**config.mk**
```make
export PLATFORM = ihp-sg13g2
export DESIGN_NAME = miss_req_sched_flat
export DESIGN_NICKNAME = d
export VERILOG_FILES = /design/src/rtl/mold_pkg.sv /design/src/rtl/miss_req_sched_if.sv /design/src/rtl/miss_req_fifo.sv /design/src/rtl/miss_req_sched.sv /design/src/flat_wrapper.sv
export SDC_FILE = /design/constraint.sdc
export NUM_CORES = 2
export LEC_CHECK = 0
export BUFFER_PORTS_ARGS = -buffer_cell sg13g2_buf_4
export CORE_MARGIN = 18
export CORE_UTILIZATION = 60
export CTS_CLUSTER_DIAMETER = 60
export CTS_CLUSTER_SIZE = 6
export DETAILED_ROUTE_END_ITERATION = 16
export MAX_ROUTING_LAYER = Metal4
export PLACE_DENSITY = 0.83
export SYNTH_ARGS = -nofsm -noshare
export SYNTH_HDL_FRONTEND = slang
export SYNTH_SLANG_ARGS = --single-unit
```
**constraint.sdc**
```tcl
create_clock -name clk -period 4.4 [get_ports clk]
set_input_delay 0.22 -clock clk [delete_from_list [all_inputs] [get_ports clk]]
set_output_delay 0.22 -clock clk [all_outputs]
set_load 0.03 [all_outputs]
```
**src/rtl/mold_pkg.sv**
```systemverilog
// rtl/mold_pkg.sv - shared MoldUDP64 retransmission types, widths and helpers
// Contents:
//   MOLD_SEQ_NUM_W / MOLD_SID_W / MOLD_ML_W  default field widths
//   miss_req_t      one queued gap {sid, start, cnt}
//   sched_state_e   scheduler FSM states
//   clip_cnt()      min(remaining, max per request) narrowed to a request count
package mold_pkg;

    localparam int MOLD_SEQ_NUM_W = 64;
    localparam int MOLD_SID_W     = 80;
    localparam int MOLD_ML_W      = 16;

    typedef struct packed {
        logic [MOLD_SID_W-1:0]     sid;
        logic [MOLD_SEQ_NUM_W-1:0] start;
        logic [MOLD_SEQ_NUM_W-1:0] cnt;
    } miss_req_t;

    typedef enum logic [1:0] {
        SCHED_IDLE,
        SCHED_LOAD,
        SCHED_SEND,
        SCHED_WAIT
    } sched_state_e;

    function automatic logic [MOLD_ML_W-1:0] clip_cnt(
        input logic [MOLD_SEQ_NUM_W-1:0] rem,
        input logic [MOLD_ML_W-1:0]      max_cnt
    );
        logic [MOLD_SEQ_NUM_W-1:0] max_ext;
        max_ext = {{(MOLD_SEQ_NUM_W-MOLD_ML_W){1'b0}}, max_cnt};
        return (rem > max_ext) ? max_cnt : rem[MOLD_ML_W-1:0];
    endfunction

endpackage

```
**src/rtl/miss_req_sched_if.sv**
```systemverilog
// rtl/miss_req_sched_if.sv - retransmission request channel (valid/ready)
// Signals:
//   req_v_o        request valid (scheduler -> sink)
//   req_ready_i    sink ready    (sink -> scheduler)
//   req_sid_o      request session id
//   req_seq_num_o  first requested sequence number
//   req_msg_cnt_o  number of messages requested
// Modports: master (scheduler side), slave (request sink side)
interface miss_req_sched_if #(
    parameter int SEQ_NUM_W = 64,
    parameter int SID_W     = 80,
    parameter int ML_W      = 16
);
    logic                 req_v_o;
    logic                 req_ready_i;
    logic [SID_W-1:0]     req_sid_o;
    logic [SEQ_NUM_W-1:0] req_seq_num_o;
    logic [ML_W-1:0]      req_msg_cnt_o;

    modport master (
        output req_v_o, req_sid_o, req_seq_num_o, req_msg_cnt_o,
        input  req_ready_i
    );

    modport slave (
        input  req_v_o, req_sid_o, req_seq_num_o, req_msg_cnt_o,
        output req_ready_i
    );
endinterface

```
**src/rtl/miss_req_fifo.sv**
```systemverilog
// rtl/miss_req_fifo.sv - synchronous FIFO of pending gap entries
// Ports:
//   clk, rst_n   clock, async active-low reset (pointers/count only)
//   push, push_data   write request; accepted when not full or when popping same cycle
//   pop, pop_data     read request; pop_data is the current head (show-ahead)
//   full, empty       occupancy flags
module miss_req_fifo
    import mold_pkg::*;
#(
    parameter int DEPTH = 4
) (
    input  logic      clk,
    input  logic      rst_n,
    input  logic      push,
    input  miss_req_t push_data,
    input  logic      pop,
    output miss_req_t pop_data,
    output logic      full,
    output logic      empty
);
    localparam int AW = $clog2(DEPTH);

    miss_req_t       mem [DEPTH];
    logic [AW-1:0]   wr_ptr;
    logic [AW-1:0]   rd_ptr;
    logic [AW:0]     count;
    logic            do_push;
    logic            do_pop;

    assign full     = (count == (AW+1)'(DEPTH));
    assign empty    = (count == '0);
    assign do_pop   = pop && !empty;
    // A full FIFO still takes a write when the head leaves in the same cycle.
    assign do_push  = push && (!full || do_pop);
    assign pop_data = mem[rd_ptr];

    // Storage carries no reset; only pointers define validity.
    always_ff @(posedge clk) begin
        if (do_push) begin
            mem[wr_ptr] <= push_data;
        end
    end

    // DEPTH is a power of two, so pointers wrap naturally.
    always_ff @(posedge clk or negedge rst_n) begin
        if (!rst_n) begin
            wr_ptr <= '0;
            rd_ptr <= '0;
            count  <= '0;
        end else begin
            if (do_push) wr_ptr <= wr_ptr + 1'b1;
            if (do_pop)  rd_ptr <= rd_ptr + 1'b1;
            case ({do_push, do_pop})
                2'b10:   count <= count + 1'b1;
                2'b01:   count <= count - 1'b1;
                default: count <= count;
            endcase
        end
    end
endmodule

```
**src/rtl/miss_req_sched.sv**
```systemverilog
// rtl/miss_req_sched.sv - retransmission request scheduler with chunking, timeout and retry
// Queues sequence-gap events, splits each gap into request-sized chunks, issues them one at a
// time and waits for the matching retransmitted fill; times out, retries, finally drops.
// Ports:
//   clk, nreset                         clock, async active-low reset
//   miss_seq_num_v_i/_sid_i/_start_i/_cnt_i   gap event input
//   fill_v_i/_sid_i/_seq_num_i/_msg_cnt_i     retransmitted packet observed
//   rq (miss_req_sched_if.master)       request channel
//   overflow_o                          pulse: gap event lost, queue full
//   drop_o                              pulse: chunk abandoned after RETRY_MAX retries
//   stat_req_o/stat_retry_o/stat_drop_o/stat_ovf_o   32b saturating counters,
//                                       present only with MISS_REQ_SCHED_STATS_EN defined
module miss_req_sched
    import mold_pkg::*;
#(
    parameter int          SEQ_NUM_W   = MOLD_SEQ_NUM_W,
    parameter int          SID_W       = MOLD_SID_W,
    parameter int          ML_W        = MOLD_ML_W,
    parameter int          FIFO_DEPTH  = 4,
    parameter int unsigned MAX_REQ_CNT = 16'hFFFF,
    parameter int          TIMEOUT     = 1024,
    parameter int          RETRY_MAX   = 3
) (
    input  logic                 clk,
    input  logic                 nreset,
    input  logic                 miss_seq_num_v_i,
    input  logic [SID_W-1:0]     miss_seq_num_sid_i,
    input  logic [SEQ_NUM_W-1:0] miss_seq_num_start_i,
    input  logic [SEQ_NUM_W-1:0] miss_seq_num_cnt_i,
    input  logic                 fill_v_i,
    input  logic [SID_W-1:0]     fill_sid_i,
    input  logic [SEQ_NUM_W-1:0] fill_seq_num_i,
    input  logic [ML_W-1:0]      fill_msg_cnt_i,
    miss_req_sched_if.master     rq,
    output logic                 overflow_o,
`ifdef MISS_REQ_SCHED_STATS_EN
    output logic                 drop_o,
    output logic [31:0]          stat_req_o,
    output logic [31:0]          stat_retry_o,
    output logic [31:0]          stat_drop_o,
    output logic [31:0]          stat_ovf_o
`else
    output logic                 drop_o
`endif
);
    localparam int TW = $clog2(TIMEOUT + 1);
    localparam int RW = $clog2(RETRY_MAX + 2);
    localparam logic [ML_W-1:0] MAX_CNT = ML_W'(MAX_REQ_CNT);

    sched_state_e         state_q;
    logic [SID_W-1:0]     cur_sid_q;
    logic [SEQ_NUM_W-1:0] cur_start_q;
    logic [SEQ_NUM_W-1:0] cur_rem_q;
    logic [ML_W-1:0]      req_cnt_q;
    logic                 req_v_q;
    logic [TW-1:0]        timer_q;
    logic [RW-1:0]        retry_q;
    logic                 overflow_q;
    logic                 drop_q;

    miss_req_t            head;
    miss_req_t            ev_data;
    logic                 fifo_full;
    logic                 fifo_empty;
    logic                 ev_valid;
    logic                 push;
    logic                 pop;
    logic                 ovf;

    logic                 hit;
    logic                 timeout;
    logic                 can_retry;
    logic [ML_W-1:0]      cov;
    logic [ML_W-1:0]      adv;
    logic [SEQ_NUM_W-1:0] nxt_start;
    logic [SEQ_NUM_W-1:0] nxt_rem;

    // ---------------- gap queue ----------------
    assign ev_valid = miss_seq_num_v_i && (miss_seq_num_cnt_i != '0);
    assign pop      = (state_q == SCHED_LOAD);
    assign push     = ev_valid && (!fifo_full || pop);
    assign ovf      = ev_valid && fifo_full && !pop;
    assign ev_data  = '{sid: miss_seq_num_sid_i, start: miss_seq_num_start_i,
                        cnt: miss_seq_num_cnt_i};

    miss_req_fifo #(.DEPTH(FIFO_DEPTH)) u_fifo (
        .clk       (clk),
        .rst_n     (nreset),
        .push      (push),
        .push_data (ev_data),
        .pop       (pop),
        .pop_data  (head),
        .full      (fifo_full),
        .empty     (fifo_empty)
    );

    // ---------------- chunk progress ----------------
    assign hit       = fill_v_i && (fill_sid_i == cur_sid_q) && (fill_seq_num_i == cur_start_q);
    assign timeout   = (timer_q == TW'(TIMEOUT - 1));
    assign can_retry = (retry_q < RW'(RETRY_MAX));
    // A fill may cover less than was asked for; never credit more than the request.
    assign cov       = (fill_msg_cnt_i < req_cnt_q) ? fill_msg_cnt_i : req_cnt_q;
    // On a hit advance by what arrived; on a drop skip the whole chunk.
    assign adv       = hit ? cov : req_cnt_q;
    assign nxt_start = cur_start_q + SEQ_NUM_W'(adv);
    assign nxt_rem   = cur_rem_q - SEQ_NUM_W'(adv);

    always_ff @(posedge clk or negedge nreset) begin
        if (!nreset) begin
            state_q     <= SCHED_IDLE;
            cur_sid_q   <= '0;
            cur_start_q <= '0;
            cur_rem_q   <= '0;
            req_cnt_q   <= '0;
            req_v_q     <= 1'b0;
            timer_q     <= '0;
            retry_q     <= '0;
            overflow_q  <= 1'b0;
            drop_q      <= 1'b0;
        end else begin
            overflow_q <= ovf;
            drop_q     <= 1'b0;
            case (state_q)
                SCHED_IDLE: begin
                    if (!fifo_empty) state_q <= SCHED_LOAD;
                end
                SCHED_LOAD: begin
                    cur_sid_q   <= head.sid;
                    cur_start_q <= head.start;
                    cur_rem_q   <= head.cnt;
                    req_cnt_q   <= clip_cnt(head.cnt, MAX_CNT);
                    retry_q     <= '0;
                    req_v_q     <= 1'b1;
                    state_q     <= SCHED_SEND;
                end
                SCHED_SEND: begin
                    if (rq.req_ready_i) begin
                        req_v_q <= 1'b0;
                        timer_q <= '0;
                        state_q <= SCHED_WAIT;
                    end
                end
                SCHED_WAIT: begin
                    if (hit || (timeout && !can_retry)) begin
                        // Hit has priority over a coincident timeout.
                        cur_start_q <= nxt_start;
                        cur_rem_q   <= nxt_rem;
                        retry_q     <= '0;
                        drop_q      <= !hit;
                        if (nxt_rem == '0) begin
                            state_q <= SCHED_IDLE;
                        end else begin
                            req_cnt_q <= clip_cnt(nxt_rem, MAX_CNT);
                            req_v_q   <= 1'b1;
                            state_q   <= SCHED_SEND;
                        end
                    end else if (timeout) begin
                        retry_q <= retry_q + 1'b1;
                        req_v_q <= 1'b1;
                        state_q <= SCHED_SEND;
                    end else begin
                        timer_q <= timer_q + 1'b1;
                    end
                end
                default: state_q <= SCHED_IDLE;
            endcase
        end
    end

    assign rq.req_v_o       = req_v_q;
    assign rq.req_sid_o     = cur_sid_q;
    assign rq.req_seq_num_o = cur_start_q;
    assign rq.req_msg_cnt_o = req_cnt_q;
    assign overflow_o       = overflow_q;
    assign drop_o           = drop_q;

`ifdef MISS_REQ_SCHED_STATS_EN
    logic ev_req;
    logic ev_retry;
    logic ev_drop;

    assign ev_req   = (state_q == SCHED_SEND) && rq.req_ready_i;
    assign ev_retry = (state_q == SCHED_WAIT) && !hit && timeout && can_retry;
    assign ev_drop  = (state_q == SCHED_WAIT) && !hit && timeout && !can_retry;

    always_ff @(posedge clk or negedge nreset) begin
        if (!nreset) begin
            stat_req_o   <= '0;
            stat_retry_o <= '0;
            stat_drop_o  <= '0;
            stat_ovf_o   <= '0;
        end else begin
            if (ev_req   && (stat_req_o   != '1)) stat_req_o   <= stat_req_o + 1'b1;
            if (ev_retry && (stat_retry_o != '1)) stat_retry_o <= stat_retry_o + 1'b1;
            if (ev_drop  && (stat_drop_o  != '1)) stat_drop_o  <= stat_drop_o + 1'b1;
            if (ovf      && (stat_ovf_o   != '1)) stat_ovf_o   <= stat_ovf_o + 1'b1;
        end
    end
`endif
endmodule

```
**src/flat_wrapper.sv**
```systemverilog
// flat-port wrapper written by rule: the top's interface ports become plain ports
module miss_req_sched_flat import mold_pkg::*;
#(
    parameter int          SEQ_NUM_W   = MOLD_SEQ_NUM_W,
    parameter int          SID_W       = MOLD_SID_W,
    parameter int          ML_W        = MOLD_ML_W,
    parameter int          FIFO_DEPTH  = 4,
    parameter int unsigned MAX_REQ_CNT = 16'hFFFF,
    parameter int          TIMEOUT     = 1024,
    parameter int          RETRY_MAX   = 3
)
  (clk, nreset, miss_seq_num_v_i, miss_seq_num_sid_i, miss_seq_num_start_i, miss_seq_num_cnt_i, fill_v_i, fill_sid_i, fill_seq_num_i, fill_msg_cnt_i, overflow_o, drop_o, rq_req_v_o, rq_req_sid_o, rq_req_seq_num_o, rq_req_msg_cnt_o, rq_req_ready_i);
  miss_req_sched_if #(.SEQ_NUM_W(SEQ_NUM_W), .SID_W(SID_W), .ML_W(ML_W)) rq_i ();
  input  logic clk;
  input  logic nreset;
  input  logic miss_seq_num_v_i;
  input  logic [SID_W-1:0] miss_seq_num_sid_i;
  input  logic [SEQ_NUM_W-1:0] miss_seq_num_start_i;
  input  logic [SEQ_NUM_W-1:0] miss_seq_num_cnt_i;
  input  logic fill_v_i;
  input  logic [SID_W-1:0] fill_sid_i;
  input  logic [SEQ_NUM_W-1:0] fill_seq_num_i;
  input  logic [ML_W-1:0] fill_msg_cnt_i;
  output logic overflow_o;
  output logic drop_o;
  output wire logic [$bits(rq_i.req_v_o)-1:0] rq_req_v_o;
  output wire logic [$bits(rq_i.req_sid_o)-1:0] rq_req_sid_o;
  output wire logic [$bits(rq_i.req_seq_num_o)-1:0] rq_req_seq_num_o;
  output wire logic [$bits(rq_i.req_msg_cnt_o)-1:0] rq_req_msg_cnt_o;
  input wire logic [$bits(rq_i.req_ready_i)-1:0] rq_req_ready_i;
  assign rq_req_v_o = rq_i.req_v_o;
  assign rq_req_sid_o = rq_i.req_sid_o;
  assign rq_req_seq_num_o = rq_i.req_seq_num_o;
  assign rq_req_msg_cnt_o = rq_i.req_msg_cnt_o;
  assign rq_i.req_ready_i = rq_req_ready_i;
  miss_req_sched #(.SEQ_NUM_W(SEQ_NUM_W), .SID_W(SID_W), .ML_W(ML_W), .FIFO_DEPTH(FIFO_DEPTH), .MAX_REQ_CNT(MAX_REQ_CNT), .TIMEOUT(TIMEOUT), .RETRY_MAX(RETRY_MAX)) u_core (.clk(clk), .nreset(nreset), .miss_seq_num_v_i(miss_seq_num_v_i), .miss_seq_num_sid_i(miss_seq_num_sid_i), .miss_seq_num_start_i(miss_seq_num_start_i), .miss_seq_num_cnt_i(miss_seq_num_cnt_i), .fill_v_i(fill_v_i), .fill_sid_i(fill_sid_i), .fill_seq_num_i(fill_seq_num_i), .fill_msg_cnt_i(fill_msg_cnt_i), .rq(rq_i), .overflow_o(overflow_o), .drop_o(drop_o));
endmodule
```
==> results.md <==
- Cell variety after synth: 38
- Clock skew: between 10 and 15 ps
- WP data arrival: around 4600 ps
- Worst rel slew slack: 0.7256
- Setup TNS: 0 ps
- Largest net degree at the start of global routing: 17
- Commonest non-fill, non-tap cell in the layout: dfrbpq_1
- Total wire length: ~280000 um
- Synth warn: 1
- Site row count: ~110
- Crit path time final: roughly 4300 ps
- Max Slew Vio Count: 0
- Maximum vdd ir drop: about 8500 uV
- Cts bufs inserted: approximately 230
- Worst Tran Pin Value: 688.0 ps
- Sequential Power Share: 0.522
- Post-Syn Area per Cell: about 22 sq um
- Die X: ~450 um
- Worst path required time: 4700 ps
- Share of power burned in combinational logic: 0.182
- Post-layout util: 0.7705
- Sw Pwr: between 8 and 9 mW
- Pre-CTS WS: -32.24 ps
- WL/cell: 43.32 um
- WS Path Type: reg -> reg
- Fmax: approximately 230 MHz
- P&R area growth vs syn: 27.67%
- GRT Resource Usage Total: 0.2435
- Finished Layout Cells: approximately 6500
- Post-route ant nets: 0
- Synthesized cell area: 101000 sq um
- Core area: about 170000 sq um
- Cell internal pwr: ~31 mW
- Commonest non-fill, non-tap cells in the layout: 1077 x dfrbpq_1, 955 x mux2_1, 832 x tiehi
- Starting Density: 0.6035
- Outcome: finished, violations left
- Initial antenna violation count: 0
- Register area share after synthesis: 0.5249
- Metal4 WL: roughly 23000 um
- Drc violations: 0
- Min-Delay Path Class: in -> reg
- First-pass GRT wire length: between 300000 and 400000 um
- Power share of the clock group: 0.297
- Clock slew at reported path FFs: approximately 20 ps
- # setup viols final: 0
- DR iter-0 viols: between 4000 and 5000
- Grt ovf: 0
- Setup ws final: between 80 and 90 ps
- Pwr dens: around 300 nW/um^2
- # Taps: 0
- Fin area: 128900 sq um
- Final nets: about 6800
- Die Ht: roughly 450 um
- Fraction of layout cells with a size suffix above 1: 0.1415
- WL Metal2: ~140000 um
- Root buffer cell: buf_16
- CP endpoint kind: flop
- Fraction of power spent switching nets: 0.2089
- Maximum clock path buffer count: 4
- Post-synthesis register bit count: between 1000 and 1500
- Full die area: 199200 sq um
- Final Hold Fails: 0
- Syn Inst Count: 4672
- Worst-Skew Late Latency: roughly 430 ps
- Ant. Diodes: 0
- Failing checks: fanout limit
- Wire length on Metal3: 121900 um
- Max-fanout violation count: 1
- Vias: ~45000
- Crit Path Max Fanout: 8
- CP Launch Type: flop
- DPL Wire Length: around 210000 um
- Vias in the first global route: 45060
- CTS sink cnt: around 1100
- Max_cap viols: 0
- Leak: approximately 3600 nW
- Port buffer count: around 540
- Hold slack: between 200 and 250 ps
- Placed Cells: roughly 6000
- Main synth FF type: dfrbpq_1
- # H-tree levels: 5
- Vias per cell: 7.003
- Gp weighted congestion: 0.7813
- CTS tree: done
- Placed cell areas: roughly 110000 sq um
- Pre-antenna DRT Iters: 5
- Period utilization: 0.9807
- Io pins: about 540
- Total design power: just under 40 mW
==> timing repair <==
| action | CTS | global route |
|---|---|---|
| hold buffers | 210 | 0 |
| setup endpoints to repair | 0 | 44 |
| hold endpoints to repair | 834 | 0 |
| resized for setup | 0 | 18 |
| setup buffers | 0 | 26 |
==> cells in the mapped netlist, types with 33 or more instances <==
cell type / instances / area (sq um)
dfrbpq_1: 1082 / 53010
mux2_1: 955 / 17330
buf_1: 412 / 2990
mux4_1: 208 / 7925
o21ai_1: 201 / 1823
nand2_1: 190 / 1379
nor2_1: 181 / 1314
a21oi_1: 131 / 1188
nor4_1: 130 / 1415
nor2b_1: 128 / 1161
nand2b_1: 118 / 1070
inv_1: 104 / 566.1
nand3_1: 103 / 934.4
nand4_1: 92 / 1002
nor3_1: 72 / 653.2
xor2_1: 70 / 1016
a22oi_1: 69 / 748.6
and2_1: 58 / 526.2
buf_2: 56 / 508.0
a221oi_1: 50 / 725.8
xnor2_1: 46 / 667.7
a21o_1: 33 / 419.1
==> flip-flops by register name (all words and copies together), names as in the netlist <==
name / flops
u_core.state_q: 2
u_core.rq.req_msg_cnt_o: 16
u_core.u_fifo.mem: 832
u_core.retry_q: 3
u_core.cur_rem_q: 64
u_core.rq.req_sid_o: 80
u_core.u_fifo.rd_ptr: 2
u_core.u_fifo.count: 3
u_core.rq.req_v_o: 1
u_core.rq.req_seq_num_o: 64
u_core.timer_q: 11
u_core.u_fifo.wr_ptr: 2
u_core.overflow_o: 1
u_core.drop_o: 1
==> cells by family (layout without fill, tap and decap cells) <==
kind of cell / after synthesis / count (layout) / synth area share
simple gates: 1202 / 1202 / 0.1105
mux: 1163 / 1163 / 0.2500
flops: 1082 / 1082 / 0.5249
buf+inv: 622 / 1587 / 0.04896
compound gates: 486 / 486 / 0.04886
xor+xnor: 116 / 116 / 0.01667
other cells: 1 / 832 / 0.00007186
==> cell type report <==
cell class / instances / area, sq um
clock buffers: 244 / 11000
clock inverters: 9 / 67.13
fillers: 5861 / 38410
inverters: 107 / 587.9
multi-input cells: 2967 / 43120
flip-flops and latches: 1082 / 53020
tie cells: 832 / 6038
repair buffers: 1227 / 15100
==> layer usage <==
layer | up-vias | share of wire | GRT usage
Metal5 | - | 0 | -
Metal4 | 0 | 0.082 | 0.02248
Metal3 | 2499 | 0.44 | 0.2767
Metal2 | 22160 | 0.48 | 0.4235
Metal1 | 20640 | - | -
==> power by group through the flow <==
stage	clock network [mW]	registers (mW)	logic, mW
floorplan	0	19.7	4.97
global placement	0	20.1	6.45
detailed placement	0	20.3	6.61
CTS	11.4	20.3	6.89
global route	11.9	20.6	7.51
finish	11.6	20.4	7.09
==> worst max-delay path: stages (launching register included) <==
cell      delay, ps
dfrbpq_1        370
nor2b_1         130
nor4_1          190
nand4_1         160
nor4_1          190
and4_2          260
and3_2          210
buf_2           130
buf_1           110
nand4_1         140
and4_1          140
a221oi_1        180
nor4_1           90
a21o_1          200
a221oi_1        300
buf_2           180
a21oi_1         100
nor4_1          250
nand4_1         220
nor4_2          190
nor2_2          120
buf_2           160
mux2_1          150
==> worst paths after layout <==
check / start / endpoint / slack [ps] / cells past startpoint
min in group asynchronous: nreset / u_core.cur_rem_q[7] / 410 / 2
max in group asynchronous: nreset / u_core.rq.req_sid_o[34] / 2540 / 7
worst min register to register: u_core.retry_q[2] / u_core.retry_q[2] / 280 / 1
worst max-delay path: u_core.rq.req_seq_num_o[31] / u_core.rq.req_msg_cnt_o[13] / 90 / 22
worst min-delay path: miss_seq_num_v_i / u_core.overflow_o / 210 / 4
worst max register to register: u_core.rq.req_seq_num_o[31] / u_core.rq.req_msg_cnt_o[13] / 90 / 22
No activity file was read; power rests on OpenSTA's default activity.
